===== src/rtl/dac_ddr_tx.sv =====
// dac_ddr_tx: buffers A/B sample pairs in a small FIFO and feeds a pair of
// registered DAC words to an external DDR output stage (ODDR/OSERDES).
// Channel A drives the rising-edge phase and channel B the falling-edge phase.
// Streaming waits until the FIFO holds PRIME_LEVEL pairs, then pops one pair
// per clock. Running dry is an underflow: midscale is output and the block
// re-primes.
//
// Optional build macro DAC_DDR_TX_PATTERN_EN adds the test-pattern modes
// selected by cfg_mode (01 midscale, 10 ramp, 11 checkerboard). Without it
// cfg_mode is ignored and only normal streaming exists.
//
// Handshake: a pair is transferred on a clk250 edge exactly when s_valid and
// s_ready are both high. s_valid must not depend on s_ready. s_ready is the
// only output that is combinational from inputs (enable, cfg_mode, rst).
//
// dbg_state exposes the FSM: 0 IDLE, 1 PRIME, 2 RUN.
module dac_ddr_tx #(
    parameter int DATA_WIDTH  = 12,
    parameter int FIFO_DEPTH  = 4,
    parameter int PRIME_LEVEL = 2,
    parameter int TWOS_COMP   = 1
) (
    input  logic                  clk250,
    input  logic                  rst,
    input  logic                  enable,
    input  logic [1:0]            cfg_mode,
    input  logic                  s_valid,
    output logic                  s_ready,
    input  logic [DATA_WIDTH-1:0] s_data_a,
    input  logic [DATA_WIDTH-1:0] s_data_b,
    output logic [DATA_WIDTH-1:0] dac_d_rise,
    output logic [DATA_WIDTH-1:0] dac_d_fall,
    output logic                  dac_valid,
    output logic                  underflow,
    output logic [15:0]           underflow_cnt,
    output logic [1:0]            dbg_state
);

    localparam int AW = $clog2(FIFO_DEPTH);
    localparam int CW = AW + 1;
    localparam logic [CW-1:0] DEPTH_C = CW'(FIFO_DEPTH);
    localparam logic [CW-1:0] PRIME_C = CW'(PRIME_LEVEL);
    localparam logic [CW-1:0] FILL_ONE = CW'(1);
    localparam logic [AW-1:0] PTR_ONE = AW'(1);
    localparam logic [DATA_WIDTH-1:0] MIDSCALE = {1'b1, {(DATA_WIDTH-1){1'b0}}};

    typedef enum logic [1:0] {
        ST_IDLE  = 2'd0,
        ST_PRIME = 2'd1,
        ST_RUN   = 2'd2
    } state_t;

    state_t                  state;
    logic [AW-1:0]           wr_ptr;
    logic [AW-1:0]           rd_ptr;
    logic [CW-1:0]           fill;
    logic [2*DATA_WIDTH-1:0] mem [FIFO_DEPTH];
    logic [2*DATA_WIDTH-1:0] rd_word;
    logic                    mode_normal;
    logic                    stream_on;
    logic                    push;
    logic                    pop;

    // Two's complement to offset binary is just an MSB flip, which is the
    // same bit as midscale.
    function automatic logic [DATA_WIDTH-1:0] to_dac(input logic [DATA_WIDTH-1:0] x);
        return (TWOS_COMP != 0) ? (x ^ MIDSCALE) : x;
    endfunction

`ifdef DAC_DDR_TX_PATTERN_EN
    // Alternating 1010... pattern with the MSB side starting at 1 for even widths.
    function automatic logic [DATA_WIDTH-1:0] alt_bits();
        logic [DATA_WIDTH-1:0] p;
        for (int i = 0; i < DATA_WIDTH; i++) begin
            p[i] = ((i % 2) == 1);
        end
        return p;
    endfunction

    localparam logic [DATA_WIDTH-1:0] PAT_A = alt_bits();
    localparam logic [DATA_WIDTH-1:0] PAT_B = ~PAT_A;

    logic [DATA_WIDTH-1:0] ramp;
    logic                  chk_phase;

    assign mode_normal = (cfg_mode == 2'b00);
`else
    logic unused_cfg_mode;

    assign unused_cfg_mode = ^cfg_mode;
    assign mode_normal     = 1'b1;
`endif

    assign stream_on = enable && mode_normal;
    assign s_ready   = (fill < DEPTH_C) && stream_on && !rst;
    assign push      = s_valid && s_ready;
    assign pop       = (state == ST_RUN) && (fill != '0) && stream_on;
    assign rd_word   = mem[rd_ptr];
    assign dbg_state = state;

    // Sample storage; push is already gated by reset and full through s_ready.
    always_ff @(posedge clk250) begin
        if (push) begin
            mem[wr_ptr] <= {s_data_a, s_data_b};
        end
    end

    // FIFO pointers and fill count; disabling or leaving normal mode flushes.
    always_ff @(posedge clk250) begin
        if (rst || !stream_on) begin
            wr_ptr <= '0;
            rd_ptr <= '0;
            fill   <= '0;
        end else begin
            if (push) begin
                wr_ptr <= wr_ptr + PTR_ONE;
            end
            if (pop) begin
                rd_ptr <= rd_ptr + PTR_ONE;
            end
            case ({push, pop})
                2'b10:   fill <= fill + FILL_ONE;
                2'b01:   fill <= fill - FILL_ONE;
                default: fill <= fill;
            endcase
        end
    end

`ifdef DAC_DDR_TX_PATTERN_EN
    // Pattern generators: ramp advances only while it is being shown, and the
    // checkerboard always restarts on the A=1010... phase.
    always_ff @(posedge clk250) begin
        if (rst) begin
            ramp      <= '0;
            chk_phase <= 1'b0;
        end else begin
            if (enable && cfg_mode == 2'b10) begin
                ramp <= ramp + {{(DATA_WIDTH-1){1'b0}}, 1'b1};
            end
            chk_phase <= (enable && cfg_mode == 2'b11) ? ~chk_phase : 1'b0;
        end
    end
`endif

    // Control FSM with registered DAC words, valid and underflow bookkeeping.
    always_ff @(posedge clk250) begin
        if (rst) begin
            state         <= ST_IDLE;
            dac_d_rise    <= MIDSCALE;
            dac_d_fall    <= MIDSCALE;
            dac_valid     <= 1'b0;
            underflow     <= 1'b0;
            underflow_cnt <= 16'd0;
        end else if (!enable) begin
            state      <= ST_IDLE;
            dac_d_rise <= MIDSCALE;
            dac_d_fall <= MIDSCALE;
            dac_valid  <= 1'b0;
        end
`ifdef DAC_DDR_TX_PATTERN_EN
        else if (!mode_normal) begin
            state     <= ST_IDLE;
            dac_valid <= 1'b1;
            case (cfg_mode)
                2'b10: begin
                    dac_d_rise <= ramp;
                    dac_d_fall <= ~ramp;
                end
                2'b11: begin
                    dac_d_rise <= chk_phase ? PAT_B : PAT_A;
                    dac_d_fall <= chk_phase ? PAT_A : PAT_B;
                end
                default: begin
                    dac_d_rise <= MIDSCALE;
                    dac_d_fall <= MIDSCALE;
                end
            endcase
        end
`endif
        else begin
            case (state)
                ST_IDLE: begin
                    state      <= ST_PRIME;
                    dac_d_rise <= MIDSCALE;
                    dac_d_fall <= MIDSCALE;
                    dac_valid  <= 1'b0;
                end
                ST_PRIME: begin
                    if (fill >= PRIME_C) begin
                        state <= ST_RUN;
                    end
                    dac_d_rise <= MIDSCALE;
                    dac_d_fall <= MIDSCALE;
                    dac_valid  <= 1'b0;
                end
                ST_RUN: begin
                    if (fill != '0) begin
                        dac_d_rise <= to_dac(rd_word[2*DATA_WIDTH-1:DATA_WIDTH]);
                        dac_d_fall <= to_dac(rd_word[DATA_WIDTH-1:0]);
                        dac_valid  <= 1'b1;
                    end else begin
                        state      <= ST_PRIME;
                        dac_d_rise <= MIDSCALE;
                        dac_d_fall <= MIDSCALE;
                        dac_valid  <= 1'b0;
                        underflow  <= 1'b1;
                        if (underflow_cnt != 16'hFFFF) begin
                            underflow_cnt <= underflow_cnt + 16'd1;
                        end
                    end
                end
                default: begin
                    state <= ST_IDLE;
                end
            endcase
        end
    end

endmodule


===== config.mk =====
export PLATFORM = ihp-sg13g2
export DESIGN_NAME = dac_ddr_tx
export DESIGN_NICKNAME = d
export VERILOG_FILES = /design/src/rtl/dac_ddr_tx.sv
export SDC_FILE = /design/constraint.sdc
export NUM_CORES = 1
export LEC_CHECK = 0
export ABC_AREA = 1
export BUFFER_PORTS_ARGS = -buffer_cell sg13g2_buf_2
export CELL_PAD_IN_SITES_DETAIL_PLACEMENT = 2
export CELL_PAD_IN_SITES_GLOBAL_PLACEMENT = 2
export CORE_UTILIZATION = 35
export CTS_BUF_LIST = sg13g2_buf_8 sg13g2_buf_16
export DETAILED_ROUTE_END_ITERATION = 8
export GPL_TIMING_DRIVEN = 0
export PLACE_DENSITY = 0.9
export SLEW_MARGIN = 25
export SYNTH_ARGS = -nofsm -noshare
export SYNTH_HDL_FRONTEND = slang
export SYNTH_SLANG_ARGS = --single-unit

===== constraint.sdc =====
create_clock -name clk250 -period 1.7 [get_ports clk250]
set_clock_uncertainty 0.1 [all_clocks]
set_input_delay 0.17 -clock clk250 [delete_from_list [all_inputs] [get_ports clk250]]
set_output_delay 0.17 -clock clk250 [all_outputs]
set_load 0.05 [all_outputs]

# == After elaboration in Yosys (flattened, before gate mapping) ==
# Memory sizes are Yosys's and may differ from the RTL's. A register that Yosys moved wholly into a read port is not among the register bits.
# Cells that the tools add are included.
# totals
regBits,51
ram_bits,96
in_bits,30
out_inout_bits,45
word_cells,59
mem_count,1
# classes
n_addsub,5
order_cmp,2
n_eq_ne,7
mux,14
bitwise_logic,4
reduce_logical,17
# memory_table
name,depth,word_bits,read_ports,rd_clocked_by_memory_dff,write_ports,line,text
mem,4,24,1,1,1,57,logic [2*DATA_WIDTH-1:0] mem [FIFO_DEPTH];
# ops
operator,count
$pmux 12 s2,2
$mux 12,2
$add 16x1->16 const B,1
$ne 16x16->1 const B,1
$mux 2,4
$pmux 2 s3,1
$pmux 3 s2,1
$logic_and 1x1->1,5
$add 2x1->2 const B,2
$eq 2x1->1 const B,2
$eq 2x2->1 const B,2
$ne 2x2->1 const B,2
$not 1->1,4
$reduce_and 4->1,1
$reduce_bool 2->1,2
$reduce_or 2->1,2
$add 3x1->3 const B,1
$ge 3x2->1 const B,1
$lt 3x3->1 const B,1
$mux 1,3
$reduce_and 3->1,1
$reduce_bool 3->1,1
$sub 3x1->3 const B,1
$logic_not 1->1,2
4 further kinds,4

# == Depth between registers and ports, before layout ==
# Gate-level depths: netlist of run 1.
# depth
word_depth,6
depth_mapped,12
mapped_depth_nobuf,12

# == Worst setup path after synthesis of run 1 ==
# OpenSTA, ideal clock, no wires.
# synth_timing
path_type,register to register
from,register underflow_cnt[0]
to,register underflow_cnt[4]
setup_ns,0.119
arrival_time_ns,1.734
required_ns,1.481
slack_ns,-0.252
path_stages_with_launch,13
path_buffers,1
synth_period_minus_slack_ns,1.952
path_cell_list,dfrbpq_1 -> nand2_2 -> nor3_2 -> nand4_1 -> nor3_2 -> nand4_1 -> nor3_2 -> nand3_1 -> buf_4 -> nand2_2 -> inv_8 -> nor2_2 -> nor2_2
# synth_via
elab_chain_len,2
elab_cells_between_ends,3
classes_between,1 x add/sub; 1 x eq/ne; 1 x reduce/logical
# synth_rtl
item,line,text
start: declaration,35,"output logic [15:0] underflow_cnt,"
start signal: assignment,208,underflow_cnt <= underflow_cnt + 16'd1;
branches (longest 2 deep; another with $add 16x1->16),-,
# Parallel ways; which one is timed is not known.
# A chain may end at the register's enable or synchronous reset.

# == Worst setup path after layout of run 1 ==
# layout_timing
from,register underflow_cnt[0]
to,register underflow_cnt[12]
# Same word-level chain as after synthesis.

==> results_dict.tcl, run 1 <==
set metrics [dict create \
    status "finished with violations" \
    yosysTopAreaCellShare_pct 58.0 \
    layout.nets 1197 \
    fin_crit_ps 1930 \
    dp_hpwl_mm 24.0 \
    synth_common_cells "o21ai_1 (177), nand2_1 (175), dfrbpq_1 (149)" \
    drv_fanout 1 \
    fp.dieH_um 225 \
    grt_pass1_wl_mm 56.1 \
    final_area_um2 17100 \
    endpoint_kind "flop" \
    fmaxAchievable_mhz 519 \
    cpPeakStageDelay_ps 200 \
    rsz0062_at_grt "yes" \
    synth_warnings 1 \
    synth.most_common_cell "o21ai_1" \
    wirelength_mm 37.3 \
    ys_ff_latch 149 \
    yosysTopAreaCell "dfrbpq_1" \
    tightest_slew_ps 264 \
    port-buffer-count 71 \
    cp_cell_sequence "nand2_2 -> nor3_2 -> nand4_1 -> nor3_2 -> buf_1 -> nand4_1 -> nor3_2 -> nand3_1 -> buf_4 -> nand2_2 -> nand2_1 -> a21oi_1" \
    slew_violations 0 \
    diodes 0 \
    slew_headroom_pct 89.5 \
    antenna_found_initial 0 \
    arrival_ps 2060 \
    cp.required_ps 1830 \
    htree_num_levels 5 \
    crit_type "flop to flop" \
    start_util_pct 36.0 \
    vdd_ir_drop_max_mv 17.5 \
    cts_tree "built" \
    crit_path_top_delay_cell "dfrbpq_2" \
    hold_path.class "primary input to flop" \
    track_usage_pct 9.90 \
    grt_max_degree 17 \
    synth.area.top_cells "dfrbpq_1 (58%), o21ai_1 (13%), nand2_1 (10%)" \
    layout-drive-gt1-share_pct 17.3 \
    placeableCoreArea_um2 35000 \
    post-route-period-util_pct 113 \
    synth_area_per_cell_um2 15.8 \
    yosysUniqueCellTypes 25 \
    finalHoldViolCount 0 \
    cp_common_cell "nor3_2" \
    cts-root-buf "buf_8" \
    cp_top_family "simple AND/OR/NAND/NOR gates" \
    vias 6603 \
    setup-violations-final 14 \
    cp-start-kind "flop" \
    cts_buffer_depth 3 \
    power_density_nw_per_um2 559 \
    drt_pass1_iterations 4 \
    ant_nets 0 \
    synth_flop_cell "dfrbpq_1" \
    nWellTaps 0 \
    post-route-util_pct 48.7 \
    grt_pass1_vias 7139 \
    postPlaceCellArea_um2 14700 \
    numCtsBuffers 49 \
    via_per_inst 5.61 \
    clock_latency_ps 380 \
    die_area_um2 50500 \
    row_count 49 \
    total_leakage_power_nw 1200 \
    setup_slack_ps -227 \
    grt.overflow.total 0 \
    critPathBufInv 2 \
    die_x_um 225 \
    pin_count 75 \
    gp_congestion 0.489 \
    clkSinkCount 149 \
    netlist_instances 798 \
    drt_iter0_drc 317 \
    wl_per_cell_um 31.7 \
    max_cap_viol_count 0 \
    area_growth_pct 35.6 \
    netlist_area_um2 12600 \
    clkTransAtPathRegs_ps 30 \
    crit_fanout 4 \
    seq_area_frac_synth_pct 58.0 \
    violations "max-fanout violations, negative setup slack" \
    drc_errors 0 \
]
==> final cells by class <==
cell class / instances / area [um^2]
Buffer: 48 / 399
Clock buffer: 49 / 1500
Clock inverter: 11 / 59.9
Fill cell: 2256 / 18000
Inverter: 79 / 457
Multi-Input combinational cell: 520 / 4500
Sequential cell: 149 / 7310
Tie cell: 149 / 1080
Timing Repair Buffer: 171 / 1760
==> where the power goes <==
part	internal [W]	switching [W]	total, W
registers	0.00495	0.0000600	0.00501
logic	0.000138	0.000235	0.000373
clock network	0.00281	0.00135	0.00416
total	0.00790	0.00165	0.00954
==> cells by family (layout without fill, tap and decap cells) <==
kind of cell              count (synthesis)  after routing  share of synthesized area (%)
AOI/OAI and AO/OA                       235            235                           16.9
xor gates and xnor gates                 11             11                           1.27
buffers and inverters                   128            358                           6.78
DFF                                     149            149                           58.0
other                                     1            149                         0.0576
and+or+nand+nor                         274            274                           17.0
==> final timing paths <==
path / to / slack, ps / cells past startpoint / from
max reg2reg: underflow_cnt[12] / -230 / 12 / underflow_cnt[0]
max: underflow_cnt[12] / -230 / 12 / underflow_cnt[0]
min: wr_ptr[0] / 10 / 5 / s_valid
min reg2reg: mem[0][8] / 190 / 2 / mem[0][8]
==> sequential cells by signal, indices dropped and copies added (netlist names), named ones only <==
signal	count
wr_ptr	2
dac_d_fall	12
dac_valid	1
dbg_state	2
underflow	1
mem	96
rd_ptr	2
fill	3
underflow_cnt	16
dac_d_rise	12
==> what timing repair did <==
action | 4_1_cts | 5_1_grt
gates resized for setup | 28 | 27
pin swaps | 15 | 13
setup buffers | 31 | 4
hold buffers | 28 | 0
hold endpoints to repair | 105 | 0
endpoints found under the setup margin | 91 | 87
==> worst register-to-register path, delay by kind of cell, from the launching register on <==
family          cells  stage delay, ps
simple gates        9            1160
buf+inv             2             220
flops               1             200
compound gates      1             110
==> metrics by stage <==
step                      hold slack, ps  std cells  setup TNS [ps]  setup slack [ps]  power [W]
after floorplan                      168        946           -1780              -139    0.00522
after global placement               177       1017          -26300              -314    0.00531
after detailed placement             181       1064          -50360              -637    0.00534
after CTS                           45.5       1179           -1900              -182    0.00949
after global routing                1.03       1176           -4640              -360    0.00981
final                               9.64       1176           -2800              -227    0.00954
==> cell usage in the layout (no fill, tap or decap), types with 21 or more instances in the layout <==
master	count
o21ai_1	177
a21oi_1	55
dlygate4sd3_1	28
inv_1	83
buf_2	99
buf_1	84
nand3_1	21
dfrbpq_1	144
tiehi	149
buf_8	35
nor2_1	39
nand2_1	167
==> routing by layer <==
| layer | wire length [um] | up-vias | part of all wire [%] | track usage, % |
|---|---|---|---|---|
| Metal1 | - | 3326 | - | - |
| Metal2 | 21800 | 3154 | 59 | 27.2 |
| Metal3 | 14300 | 121 | 38 | 13.6 |
| Metal4 | 1090 | 2 | 2.9 | 0.390 |
| Metal5 | 83 | - | 0.22 | 0 |
Note: power is estimated with default switching activity, not from simulation.
==> run 2, diff against run 1 <==
==> constraint.sdc (replaced) <==
create_clock -name clk250 -period 1.7 [get_ports clk250]
set_clock_uncertainty 0.1 [all_clocks]
set_input_delay 0.34 -clock clk250 [delete_from_list [all_inputs] [get_ports clk250]]
set_output_delay 0.34 -clock clk250 [all_outputs]
set_load 0.05 [all_outputs]
==> run 2 against run 1 <==
  * The run still ends with max-fanout violations, negative setup slack unresolved
  * Sequential share of layout area increased by 0.98 points
  * Highest routed layer unchanged
  * Register-to-register slack about the same
  * Wire length decreased by 2.1%
  * Count of clock-buffer cells in the layout unchanged
  * Critical path type unchanged
  * Core utilization decreased by 1.1 points
  * Cell count decreased by 2.4%
  * Total power decreased by 0.75%
==> results_dict.tcl, run 2 (synthesis results as in run 1) <==
set metrics [dict create \
    layout.nets 1169 \
    drt_iter0_drc 404 \
    grt_max_degree 17 \
    status "finished with violations" \
    htree_num_levels 5 \
    power_density_nw_per_um2 568 \
    setup-violations-final 14 \
    gp_congestion 0.489 \
    dr_wl_metal3_mm 14.1 \
    clkTransAtPathRegs_ps 30 \
    diodes 0 \
    drv_fanout 1 \
    numCtsBuffers 49 \
    antenna_found_initial 0 \
    dp_worst_setup_slack_ps -576 \
    endpoint_kind "flop" \
    total_leakage_power_nw 1220 \
    area_growth_pct 32.5 \
    crit_type "flop to flop" \
    crit_path_top_delay_cell "nand4_1" \
    multi_input_area_um2 4510 \
    vdd_ir_drop_max_mv 9.68 \
    hold_ws_ps 77.1 \
    wl_metal4_mm 1.19 \
    grt.overflow.total 0 \
    p_int_w 0.00786 \
    layout-drive-gt1-share_pct 18.5 \
    wl_metal2_mm 21.2 \
    cp_top_family "simple AND/OR/NAND/NOR gates" \
    cp.required_ps 1850 \
    cp_common_cell "nor3_2" \
    rsz0062_at_grt "yes" \
    die_x_um 225 \
    start_util_pct 36.0 \
    slew_headroom_pct 89.7 \
    post-route-period-util_pct 113 \
    row_count 49 \
    swShare_pct 17.0 \
    fp.dieH_um 225 \
    track_usage_pct 9.67 \
    max_cap_viol_count 0 \
    placeableCoreArea_um2 35000 \
    port-buffer-count 71 \
    slew_violations 0 \
    clkPwrFrac_pct 43.6 \
    hold_path.class "primary input to flop" \
    grt_pass1_wl_mm 54.8 \
    top_register "mem" \
    pin_count 75 \
    seq_area_um2 7310 \
    ant_nets 0 \
    grt_pass1_vias 7049 \
    cpPeakStageDelay_ps 200 \
    finalHoldViolCount 0 \
    via_per_inst 5.72 \
    most-common-layout-cells "o21ai_1 (177), nand2_1 (165), tiehi (149)" \
    seqPwrFrac_pct 52.9 \
    drt_pass1_iterations 4 \
    clkSinkCount 149 \
    dp_hpwl_mm 23.9 \
    cts_buffer_depth 3 \
    final_common_cell "o21ai_1" \
    fmaxAchievable_mhz 519 \
    fin_crit_ps 1930 \
    pwr-share-comb_pct 3.5 \
    crit_fanout 8 \
    drc_errors 0 \
    nWellTaps 0 \
    fillers 2289 \
    die_area_um2 50500 \
    tightest_slew_ps 258 \
    cp-start-kind "flop" \
    critPathBufInv 4 \
    arrival_ps 2080 \
    top_regs "mem: 96 flops, underflow_cnt: 16 flops" \
    cp_cell_sequence "nand2_2 -> nor3_2 -> nand4_1 -> buf_2 -> nor3_2 -> nand4_1 -> nor3_2 -> nand3_1 -> buf_4 -> nand2_2 -> inv_8 -> buf_16 -> nor2_2 -> nor2_2" \
    cts_tree "built" \
    wl_per_cell_um 31.8 \
    top_layer "Metal5" \
    violations "max-fanout violations, negative setup slack" \
    cts-root-buf "buf_8" \
    postPlaceCellArea_um2 14700 \
    clock_latency_ps 380 \
    largest_reg_flops 96 \
    power_switching_w 0.00161 \
    vias 6564 \
    tns_ps -2570 \
    final_area_um2 16700 \
    wirelength_mm 36.5 \
    setup_slack_ps -226 \
]
## run 2: cell type report
type	count	area share, %
tie	149	6.48
inverter	79	2.73
timing repair buffer	142	8.09
buffer	49	2.53
sequential	149	43.8
clock inverter	11	0.359
clock buffer	49	9.01
multi-input combinational	520	27.0
## run 2: power groups by stage
stage / clock network [W] / logic [W] / registers (W)
5_1_grt: 0.00432 / 0.000376 / 0.00501
4_1_cts: 0.00414 / 0.000315 / 0.00500
6_report: 0.00413 / 0.000335 / 0.00501
3_5_place_dp: 0 / 0.000303 / 0.00504
3_3_place_gp: 0 / 0.000281 / 0.00503
2_1_floorplan: 0 / 0.000201 / 0.00503
## run 2: stage by stage
step / utilization (%) / std cells / power, W
4_1_cts: 47.2 / 1145 / 0.00946
2_1_floorplan: - / 946 / 0.00523
6_report: 47.6 / 1148 / 0.00947
3_5_place_dp: 41.9 / 1064 / 0.00534
3_3_place_gp: 41.0 / 1017 / 0.00531
5_1_grt: 47.6 / 1148 / 0.00972
## run 2: repair_timing
| action | CTS | global route |
|---|---|---|
| hold buffers | 0 | 0 |
| resized for setup | 25 | 34 |
| pin swaps | 9 | 15 |
| hold endpoints to repair | 0 | 0 |
| setup endpoints to repair | 83 | 89 |
| setup buffers | 23 | 7 |
## run 2: per-layer routing
| metal | global-route usage [%] | up-vias |
|---|---|---|
| Metal1 | - | 3264 |
| Metal2 | 26.5 | 3141 |
| Metal3 | 13.5 | 157 |
| Metal4 | 0.252 | 2 |
| Metal5 | 0 | - |
## run 2: worst reg2reg max path, stage by stage (launching register included)
cell      delay [ps]
dfrbpq_2         190
nand2_2           60
nor3_2           130
nand4_1          120
buf_2            120
nor3_2           120
nand4_1          200
nor3_2           140
nand3_1          140
buf_4            120
nand2_2           90
inv_8             50
buf_16            80
nor2_2            80
nor2_2            50
## run 2: path summary, 6_finish.rpt
kind                                        from  slack [ps]  cells past startpoint                end
worst max-delay path            underflow_cnt[1]        -230                     14   underflow_cnt[1]
worst min-delay path                         rst          80                      2  underflow_cnt[10]
worst max register to register  underflow_cnt[1]        -230                     14   underflow_cnt[1]
worst min register to register        mem[2][13]         190                      2         mem[2][13]
